## src/rtl/mux_n_reg.sv

```systemverilog
// mux_n_reg: N-way input select feeding a two-entry elastic output stage.
//
// On every accept the block takes one WIDTH-bit slice of in_data, chosen by
// in_sel, and stores it. An index past the last input stores all-zeros.
// Storage is an output register plus one skid register. Both handshake
// outputs come straight from the state register, so there is no
// combinational path from in_valid or out_ready to in_ready or out_valid.
//
// Optional feature: define MUX_N_REG_SELERR_EN to enable the sticky sel_err
// flag. Without it, sel_err is tied to 0 and err_clr is ignored.
//
// Parameters
//   WIDTH   data width of each input and of the output (>= 1)
//   NUM_IN  number of selectable inputs (>= 2)
// Ports
//   clk        rising-edge clock
//   rst_n      asynchronous active-low reset
//   in_data    packed inputs; input i is in_data[i*WIDTH +: WIDTH]
//   in_sel     index of the selected input
//   in_valid   upstream offers in_data/in_sel
//   in_ready   block can accept this cycle
//   out_data   selected, registered word
//   out_valid  out_data holds a valid word
//   out_ready  downstream consumes out_data
//   err_clr    clears sel_err
//   sel_err    sticky out-of-range-select flag
module mux_n_reg #(
  parameter int WIDTH  = 8,
  parameter int NUM_IN = 4,
  localparam int SEL_W = ($clog2(NUM_IN) < 1) ? 1 : $clog2(NUM_IN)
) (
  input  logic                    clk,
  input  logic                    rst_n,
  input  logic [NUM_IN*WIDTH-1:0] in_data,
  input  logic [SEL_W-1:0]        in_sel,
  input  logic                    in_valid,
  output logic                    in_ready,
  output logic [WIDTH-1:0]        out_data,
  output logic                    out_valid,
  input  logic                    out_ready,
  input  logic                    err_clr,
  output logic                    sel_err
);

  typedef enum logic [1:0] {
    EMPTY = 2'd0,
    ONE   = 2'd1,
    TWO   = 2'd2
  } state_t;

  state_t           state_q, state_d;
  logic [WIDTH-1:0] out_q, out_d;
  logic [WIDTH-1:0] skid_q, skid_d;
  logic [WIDTH-1:0] sel_word;
  logic             accept, release_w;

  assign out_valid = (state_q != EMPTY);
  assign in_ready  = (state_q != TWO);
  assign out_data  = out_q;

  assign accept    = in_valid & in_ready;
  assign release_w = out_valid & out_ready;

  // Only indices that name a real input match. An out-of-range index falls
  // through to the all-zeros default.
  always_comb begin
    sel_word = '0;
    for (int i = 0; i < NUM_IN; i++) begin
      if (in_sel == SEL_W'(i)) sel_word = in_data[i*WIDTH +: WIDTH];
    end
  end

  always_comb begin
    state_d = state_q;
    out_d   = out_q;
    skid_d  = skid_q;
    case (state_q)
      EMPTY: begin
        if (accept) begin
          state_d = ONE;
          out_d   = sel_word;
        end
      end
      ONE: begin
        if (accept && release_w) begin
          out_d = sel_word;
        end else if (accept) begin
          state_d = TWO;
          skid_d  = sel_word;
        end else if (release_w) begin
          state_d = EMPTY;
        end
      end
      TWO: begin
        // in_ready is low here, so the only event is a release.
        if (release_w) begin
          state_d = ONE;
          out_d   = skid_q;
        end
      end
      default: state_d = EMPTY;
    endcase
  end

  always_ff @(posedge clk or negedge rst_n) begin
    if (!rst_n) begin
      state_q <= EMPTY;
      out_q   <= '0;
      skid_q  <= '0;
    end else begin
      state_q <= state_d;
      out_q   <= out_d;
      skid_q  <= skid_d;
    end
  end

`ifdef MUX_N_REG_SELERR_EN
  logic sel_oor;
  logic err_q, err_d;

  assign sel_oor = (32'(in_sel) >= NUM_IN);

  // If a set and a clear land on the same edge, the set wins.
  always_comb begin
    err_d = err_q;
    if (accept && sel_oor) err_d = 1'b1;
    else if (err_clr)      err_d = 1'b0;
  end

  always_ff @(posedge clk or negedge rst_n) begin
    if (!rst_n) err_q <= 1'b0;
    else        err_q <= err_d;
  end

  assign sel_err = err_q;
`else
  logic unused_err_clr;
  assign unused_err_clr = err_clr;
  assign sel_err        = 1'b0;
`endif

endmodule

```

## config.mk

```make
export PLATFORM = ihp-sg13g2
export DESIGN_NAME = mux_n_reg
export DESIGN_NICKNAME = d
export VERILOG_FILES = /design/src/rtl/mux_n_reg.sv
export SDC_FILE = /design/constraint.sdc
export NUM_CORES = 1
export LEC_CHECK = 0
export BUFFER_PORTS_ARGS = -buffer_cell sg13g2_buf_2
export CORE_MARGIN = 22
export CORE_UTILIZATION = 35
export DETAILED_ROUTE_END_ITERATION = 8
export SYNTH_ARGS = -nofsm -noshare
export SYNTH_HDL_FRONTEND = slang
export SYNTH_SLANG_ARGS = --single-unit
```

## constraint.sdc

```tcl
create_clock -name clk -period 1.2 [get_ports clk]
set_input_delay 0 -clock clk [delete_from_list [all_inputs] [get_ports clk]]
set_output_delay 0 -clock clk [all_outputs]
set_load 0.005 [all_outputs]
```

==> flow_metrics.py, run 1 <==
metrics = {
    "outcome": {
        "status": "finished, final reports clean",
    },
    "sta": {
        "rsz0062_at_grt": "no",
        "setup_violations": 0,
        "skew_ps": 4.55,
        "tightest_slew_ps": 245,
        "fmax_mhz": 1000,
        "hold_violations": 0,
        "slew_viol_final": 0,
        "drv_fanout": 0,
        "period_needed_ps": 1000,
        "relSlewSlack_pct": 90.2,
        "tns_ps": 0,
        "min_period_over_period_pct": 83.3,
    },
    "cells_and_area": {
        "fillCellCount": 306,
        "drive_above_1_share_pct": 44.4,
        "antenna_cells": 0,
        "fin_cells": 124,
        "syn_to_final_growth_pct": 21.0,
        "fin_nets": 163,
    },
    "floorplan": {
        "nWellTaps": 0,
        "ioPinCount": 50,
        "dieArea_um2": 14000,
        "rows": 19,
        "chipHeight_um": 118,
        "start_util_pct": 36.3,
        "core_um2": 5310,
        "die_w_um": 118,
    },
    "grt": {
        "grt_max_degree": 9,
        "first_global_vias": 840,
        "grt_first_pass_wirelength_um": 5920,
        "overflow": 0,
        "antenna_found_initial": 0,
        "track_usage_pct": 4.09,
    },
    "cts": {
        "clock-sinks": 18,
        "cts_made_buffers": 5,
        "insertion_delay_ps": 180,
        "cts_tree": "done",
        "postCtsSetupBuffers": 0,
        "holdBufCountCts": 1,
        "htree_levels": 2,
        "cts-root-buf": "buf_4",
        "cts.clk_slew.worst_paths_ps": 40,
        "cts_resized": 0,
        "cts_buffer_depth": 2,
    },
    "setup_path": {
        "critical_path_class": "register to register",
        "crit_required_ps": 1260,
        "startpoint_type": "register",
        "slowest_stage": "dfrbpq_1",
        "crit_chain": "mux2_1 -> a22oi_1 -> buf_2 -> mux2_1",
        "arrival_ps": 1060,
        "cpMostUsedCell": "mux2_1",
        "critPathMaxFanout": 8,
        "crit_path_end_kind": "register",
        "max_stage_delay_ps": 240,
    },
    "routing": {
        "num_vias": 687,
        "drt_first_pass_iters": 4,
        "drc": 0,
        "first_iter_violations": 38,
        "detail_route.wl_per_cell_um": 32.3,
        "drt_wl_total_um": 4000,
        "detail-route-antenna-nets": 0,
        "viasPerCell": 5.54,
    },
    "logic_synthesis": {
        "synth_cell_types": 17,
        "syn_area_per_cell_um2": 27.1,
        "synth_area_leader_cell": "dfrbpq_1",
        "syn_inst": 71,
        "synth_top_cell_area_share_pct": 45.8,
        "synth_seq_cells": 18,
        "ys_top_cells_by_area": "dfrbpq_1 46%, mux2_1 25%, mux4_1 16%, buf_16 4.7%, buf_8 2.5%",
        "syn_area_um2": 1930,
        "syn_nets": 110,
        "seq_area_frac_synth_pct": 45.8,
        "synth_warnings": 1,
    },
    "power": {
        "p_leak_nw": 204,
        "power_per_cell_area_nw_per_um2": 805,
        "vdd_drop_max_mv": 2.60,
    },
    "placement": {
        "dp.cells": 116,
        "gp_congestion": 0.582,
        "io_buffers": 47,
        "dp_hpwl_um": 3320,
    },
    "run": {
        "cap_violations": 0,
    },
    "worst_hold_path": {
        "hp-class": "input port to async pin",
    },
}
## synth_stat cells
cell and n:
mux4_1 8, and3_1 1, nor2b_1 1, buf_8 2, a21oi_1 1, dfrbpq_1 18, nand2_1 2, buf_2 1
inv_1 2, a22oi_1 1, mux2_1 26, tielo 1, buf_1 1, or2_2 1, nand2b_1 2, o21ai_1 1
buf_16 2
## per-stage QoR
step | hold slack (ps) | instance area [um^2] | util, % | power (W) | setup slack (ps)
after CTS | 36.1 | 2330 | 43.9 | 0.00190 | 191
final | 35.0 | 2330 | 43.9 | 0.00187 | 200
after global placement | 139 | 2230 | 42.0 | 0.00159 | 247
after global routing | 28.5 | 2330 | 43.9 | 0.00197 | 145
after detailed placement | 149 | 2230 | 42.0 | 0.00160 | 202
after floorplan | 52.7 | 1930 | - | 0.00144 | 330
## power by group
group / internal, W / total (W) / switching (W)
clock network: 0.000158 / 0.000289 / 0.000131
registers: 0.00110 / 0.00118 / 0.0000752
logic: 0.000276 / 0.000407 / 0.000131
## worst paths after layout
path,from,end,slack [ps],cells after the start
min in group clk,in_valid,state_q[0],70,3
worst min register to register,out_data[5],out_data[5],320,1
worst max register to register,state_q[1],out_data[1],200,4
worst min-delay path,rst_n,out_data[1],40,1
max in group asynchronous,rst_n,out_data[0],880,2
worst max-delay path,state_q[1],out_data[1],200,4
## per-layer routing
metal / global-route usage, % / wire [um] / vias to the layer above
Metal5: 0 / 0 / -
Metal4: 0 / 19 / 0
Metal3: 6.31 / 1770 / 4
Metal2: 10.6 / 2210 / 295
Metal1: - / - / 388
## registers in the layout (all words and copies together) (netlist names)
register / flops
state_q: 2
out_data: 8
skid_q: 8
## worst max-delay path: cells and delay by family (launching register included)
| family | cells | cell delay [ps] |
|---|---|---|
| AO/OA/AOI/OAI | 1 | 90 |
| buffers and inverters | 1 | 170 |
| flip-flops | 1 | 240 |
| multiplexers | 2 | 390 |
## cell families (layout without fill, tap and decap cells)
logic type / Yosys count / count (layout) / share of synthesized area, %
simple gates: 7 / 7 / 3.39
flops: 18 / 18 / 45.8
mux: 34 / 34 / 40.3
compound gates: 3 / 3 / 1.51
buf+inv: 8 / 61 / 8.58
other cells: 1 / 1 / 0.377
## cells in the final DEF (no fill, tap or decap)
cell type      count
buf_2             49
mux2_1            26
dfrbpq_1          18
mux4_1             8
buf_4              5
inv_1              4
nand2b_1           2
nand2_1            2
buf_1              2
or2_2              1
nor2b_1            1
and3_1             1
a22oi_1            1
a21oi_1            1
o21ai_1            1
tielo              1
dlygate4sd3_1      1
## cell type report
type,instances,area [um^2],share of cell area (%)
repair buffers,52,475,20.4
tie cells,1,7.26,0.312
inverters,2,10.9,0.467
multi-input cells,44,871,37.4
flip-flops and latches,18,882,37.9
clock inverters,2,10.9,0.467
clock buffers,5,72.6,3.12
No activity file was read; power rests on OpenSTA's default activity.
==> run 2: changes to the inputs <==
--- a/config.mk
+++ b/config.mk
@@ -5,6 +5,7 @@
 export SDC_FILE = /design/constraint.sdc
 export NUM_CORES = 1
 export LEC_CHECK = 0
+export ABC_AREA = 1
 export BUFFER_PORTS_ARGS = -buffer_cell sg13g2_buf_2
 export CORE_MARGIN = 22
 export CORE_UTILIZATION = 35
==> constraint.sdc (replaced) <==
create_clock -name clk -period 1 [get_ports clk]
set_input_delay 0 -clock clk [delete_from_list [all_inputs] [get_ports clk]]
set_output_delay 0 -clock clk [all_outputs]
set_load 0.005 [all_outputs]
==> flow_metrics.py, run 2 <==
metrics = {
    "setup_path": {
        "crit_path_end_kind": "register",
        "critical_path_class": "input port to register",
        "critPathMaxFanout": 8,
        "startpoint_type": "input port",
        "crit_required_ps": 1060,
        "arrival_ps": 950,
    },
    "placement": {
        "io_buffers": 47,
        "dp.cells": 218,
        "dp_hpwl_um": 3970,
        "gp_congestion": 0.608,
        "dp_slack_ps": 125,
    },
    "cts": {
        "cts.clk_slew.worst_paths_ps": 40,
        "insertion_delay_ps": 180,
        "cts_resized": 0,
        "cts-root-buf": "buf_4",
        "cts_made_buffers": 5,
        "cts_buffer_depth": 2,
        "cts_tree": "done",
        "htree_levels": 2,
        "clock-sinks": 18,
    },
    "logic_synthesis": {
        "syn_nets": 203,
        "syn_area_per_cell_um2": 13.4,
        "yosys.area_share.simple_pct": 45.0,
        "synth_most_common_cell": "nand2_1",
        "synth_seq_cells": 18,
        "synth_cell_types": 19,
        "synth_common_cells": "49 x nand2_1, 25 x nand3_1, 18 x dfrbpq_1",
        "synth_warnings": 1,
        "synth_comb_area_leader": "simple AND/OR/NAND/NOR gates",
        "seq_area_frac_synth_pct": 40.2,
        "syn_area_um2": 2200,
        "syn_inst": 164,
        "synth_top_cell_area_share_pct": 40.2,
        "synth_area_leader_cell": "dfrbpq_1",
        "muxShareOfSynthArea_pct": 0,
        "synth_xor_area_share_pct": 0,
        "synth-main-ff-cell": "dfrbpq_1",
        "synth_compound_area_share_pct": 5.45,
        "ys_top_cells_by_area": "dfrbpq_1 40%, nand2_1 16%, nand3_1 10%, nand2_2 7.9%, nor2_1 5.3%",
    },
    "grt": {
        "metal2_usage_pct": 8.51,
        "first_global_vias": 1260,
        "grt_max_degree": 9,
        "antenna_found_initial": 0,
        "top_usage_layer": "Metal3",
        "overflow": 0,
        "use_metal4_pct": 0,
        "gr-usage-metal3_pct": 8.75,
        "track_usage_pct": 4.34,
        "grt_first_pass_wirelength_um": 7390,
    },
    "cells_and_area": {
        "antenna_cells": 0,
        "fillCellCount": 374,
        "multiInputGateArea_um2": 1110,
        "fin_nets": 267,
        "final_util_pct": 45.9,
        "layout_common_cells": "49 x nand2_1, 48 x buf_2, 25 x nand3_1",
        "final_common_cell": "nand2_1",
        "drive_above_1_share_pct": 34.2,
        "syn_to_final_growth_pct": 24.4,
        "fin_cells": 228,
        "regArea_um2": 882,
    },
    "sta": {
        "setup_slack_ps": 101,
        "slew_viol_final": 0,
        "fin_hold_ws_ps": 117,
        "relSlewSlack_pct": 91.5,
        "rsz0062_at_grt": "no",
        "hold_violations": 0,
        "period_needed_ps": 899,
        "min_period_over_period_pct": 89.9,
        "fmax_mhz": 1110,
        "tns_ps": 0,
        "setup_violations": 0,
        "skew_ps": 4.04,
        "drv_fanout": 0,
        "tightest_slew_ps": 213,
    },
    "floorplan": {
        "chipHeight_um": 123,
        "die_w_um": 123,
        "nWellTaps": 0,
        "rows": 20,
        "ioPinCount": 50,
        "core_um2": 5950,
        "dieArea_um2": 15200,
        "start_util_pct": 36.9,
    },
    "routing": {
        "detail_route.wl_per_cell_um": 20.6,
        "drt_first_pass_iters": 4,
        "drt_wl_total_um": 4690,
        "detail-route-antenna-nets": 0,
        "first_iter_violations": 76,
        "drc": 0,
        "viasPerCell": 5.14,
        "num_vias": 1171,
    },
    "worst_hold_path": {
        "hp-class": "input port to register",
    },
    "power": {
        "p_leak_nw": 215,
        "vdd_drop_max_mv": 3.63,
        "power_per_cell_area_nw_per_um2": 853,
    },
    "run": {
        "cap_violations": 0,
    },
    "outcome": {
        "status": "finished, final reports clean",
    },
}
-- run 2: changes by cell type after synthesis, sizes merged, moves of 2 or more --
cell,delta
nand2,+63
mux2,-26
nand3,+25
nor2,+18
o21ai,+9
mux4,-8
nor3,+8
inv,+4
buf,+3
nand2b,-2
-- run 2: worst max-delay path: stages --
cell and delay, ps:
dlygate4sd3_1 360, buf_2 90, inv_1 50, nand4_1 170, buf_1 180, o21ai_1 100
-- run 2: layer usage --
| layer | up-vias | wire [um] |
|---|---|---|
| Metal1 | 675 | - |
| Metal2 | 490 | 1940 |
| Metal3 | 6 | 2740 |
| Metal4 | 0 | 16 |
| Metal5 | - | 0 |
-- run 2: final cells by class --
type,instances,share of cell area (%)
clock inverters,2,0.399
inverters,6,1.86
flip-flops and latches,18,32.3
clock buffers,5,2.66
repair buffers,66,22.0
tie cells,1,0.266
multi-input cells,130,40.5
-- run 2: final timing paths --
| check | start | to | slack, ps | cells after the start |
|---|---|---|---|---|
| min | in_data[6] | skid_q[6] | 120 | 5 |
| min in group asynchronous | rst_n | out_data[6] | 360 | 2 |
| max reg2reg | state_q[0] | out_data[2] | 110 | 7 |
| min reg2reg | skid_q[0] | skid_q[0] | 290 | 2 |
| max | out_ready | skid_q[5] | 100 | 6 |
| max in group asynchronous | rst_n | out_data[2] | 360 | 3 |
-- run 2: logic make-up after synthesis --
logic type | after synthesis
flip-flops | 18
AND/OR/NAND/NOR | 118
buffers and inverters | 15
other | 1
AO/OA/AOI/OAI | 12
-- run 2: through the flow --
| step | area [um^2] | power (W) |
|---|---|---|
| 2_1_floorplan | 2200 | 0.00177 |
| 3_3_place_gp | 2600 | 0.00199 |
| 3_5_place_dp | 2600 | 0.00200 |
| 4_1_cts | 2730 | 0.00235 |
| 5_1_grt | 2730 | 0.00247 |
| 6_report | 2730 | 0.00233 |
-- run 2: timing repair --
item                                    in CTS  in global routing
hold endpoints to repair                     4                  0
setup buffers                                0                  0
hold buffers                                 3                  0
endpoints found under the setup margin       0                  0
-- run 2: power breakdown --
group	internal [W]	total, W	switching [W]
Combinational	0.000279	0.000557	0.000277
Sequential	0.00133	0.00143	0.0000996
Clock	0.000189	0.000342	0.000153
Total	0.00180	0.00233	0.000530
==> run 3: changes to the inputs <==
--- a/config.mk
+++ b/config.mk
@@ -5,7 +5,6 @@
 export SDC_FILE = /design/constraint.sdc
 export NUM_CORES = 1
 export LEC_CHECK = 0
-export ABC_AREA = 1
 export BUFFER_PORTS_ARGS = -buffer_cell sg13g2_buf_2
 export CORE_MARGIN = 22
 export CORE_UTILIZATION = 35
==> flow_metrics.py, run 3 (synthesis results as in run 1) <==
metrics = {
    "cells_and_area": {
        "final_common_cell": "buf_2",
        "fillCellCount": 312,
        "multiInputGateArea_um2": 871,
        "regArea_um2": 882,
        "stdcell_area_um2": 2370,
        "layout_common_cells": "47 x buf_2, 26 x mux2_1, 18 x dfrbpq_1",
        "fin_nets": 164,
        "syn_to_final_growth_pct": 23.3,
        "drive_above_1_share_pct": 44.8,
        "antenna_cells": 0,
    },
    "setup_path": {
        "crit_path_end_kind": "register",
        "timing.critical_path.buf_inv": 1,
        "slowest_stage": "dfrbpq_1",
        "cpMostUsedCell": "mux2_1",
        "max_stage_delay_ps": 220,
        "startpoint_type": "register",
        "critical_path_class": "register to register",
        "crit_chain": "mux2_1 -> a22oi_1 -> buf_8 -> mux2_1",
        "crit_required_ps": 1070,
        "critPathMaxFanout": 8,
        "arrival_ps": 1010,
        "crit_family": "multiplexers",
    },
    "routing": {
        "first_iter_violations": 52,
        "detail-route-antenna-nets": 0,
        "drt_wl_total_um": 3860,
        "drt_first_pass_iters": 4,
        "detail_route.wl_per_cell_um": 30.9,
        "drc": 0,
        "viasPerCell": 5.70,
        "route.metal4.wl_um": 2,
        "wl_metal2_um": 2030,
        "dr_wl_metal3_um": 1830,
        "num_vias": 712,
    },
    "sta": {
        "fmax_mhz": 1060,
        "skew_ps": 3.43,
        "hold_violations": 0,
        "tns_ps": 0,
        "tightest_slew_ps": 235,
        "slew_viol_final": 0,
        "relSlewSlack_pct": 90.6,
        "rsz0062_at_grt": "no",
        "period_needed_ps": 941,
        "setup_violations": 0,
        "min_period_over_period_pct": 94.1,
        "drv_fanout": 0,
    },
    "outcome": {
        "status": "finished, final reports clean",
    },
    "floorplan": {
        "core_um2": 5310,
        "die_w_um": 118,
        "start_util_pct": 36.3,
        "ioPinCount": 50,
        "rows": 19,
        "chipHeight_um": 118,
        "dieArea_um2": 14000,
        "nWellTaps": 0,
    },
    "grt": {
        "first_global_vias": 856,
        "track_usage_pct": 4.10,
        "antenna_found_initial": 0,
        "overflow": 0,
        "grt_first_pass_wirelength_um": 5920,
        "grt_max_degree": 9,
    },
    "cts": {
        "cts_buffer_depth": 2,
        "insertion_delay_ps": 190,
        "cts.clk_slew.worst_paths_ps": 40,
        "htree_levels": 2,
        "cts_tree": "done",
        "clock-sinks": 18,
        "cts_made_buffers": 5,
        "cts-root-buf": "buf_4",
    },
    "power": {
        "seq_power_share_pct": 62.0,
        "vdd_drop_max_mv": 3.18,
        "p_comb_share_pct": 22.2,
        "p_leak_nw": 201,
        "power.total_w": 0.00228,
        "power_per_cell_area_nw_per_um2": 959,
        "power.internal_w": 0.00186,
        "p_sw_w": 0.000414,
        "p_sw_share_pct": 18.2,
        "pwr-share-clk_pct": 15.8,
    },
    "run": {
        "cap_violations": 0,
    },
    "worst_hold_path": {
        "hp-class": "input port to async pin",
    },
    "placement": {
        "dp_hpwl_um": 3190,
        "dpl_cell_area_um2": 2260,
        "io_buffers": 47,
        "gp_congestion": 0.581,
    },
}
[run 3: path summary, 6_finish.rpt]
check | from | end | slack, ps | depth (start not counted)
min | rst_n | out_data[6] | 30 | 1
max in group asynchronous | rst_n | skid_q[1] | 670 | 2
max | state_q[1] | out_data[7] | 60 | 4
max reg2reg | state_q[1] | out_data[7] | 60 | 4
min in group clk | in_valid | state_q[0] | 60 | 3
min reg2reg | out_data[1] | out_data[1] | 320 | 1
[run 3: through the flow]
step           utilization (%)  hold slack, ps  setup slack [ps]  instances
2_1_floorplan                -            52.7               130         71
3_3_place_gp              42.7             141              89.3        117
3_5_place_dp              42.7             153              54.6        117
4_1_cts                   44.5            24.6              46.9        125
5_1_grt                   44.7            19.8              2.96        125
6_report                  44.7            26.6              58.5        125
[run 3: layer usage]
layer   vias up  GRT usage (%)  share of wire [%]
Metal1      395              -                  -
Metal4        0              0              0.052
Metal3        2           6.85                 47
Metal2      315           9.93                 52
Metal5        -              0                  0
[run 3: layout make-up]
| class | count | share of cell area (%) |
|---|---|---|
| flip-flops and latches | 18 | 37.2 |
| multi-input cells | 44 | 36.7 |
| repair buffers | 53 | 21.9 |
| clock buffers | 5 | 3.06 |
| clock inverters | 2 | 0.459 |
| inverters | 2 | 0.459 |
| tie cells | 1 | 0.306 |
[run 3: repair_timing]
item | 4_1_cts | 5_1_grt
setup buffers | 0 | 0
endpoints found under the setup margin | 0 | 7
hold buffers | 1 | 0
endpoints found under the hold margin | 1 | 0
resized for setup | 0 | 1
[run 3: power groups by stage]
stage	clock network, W	registers [W]	logic (W)
final	0.000361	0.00141	0.000505
after global routing	0.000400	0.00144	0.000557
after CTS	0.000369	0.00142	0.000511
after detailed placement	0	0.00143	0.000507
after global placement	0	0.00142	0.000496
after floorplan	0	0.00140	0.000329
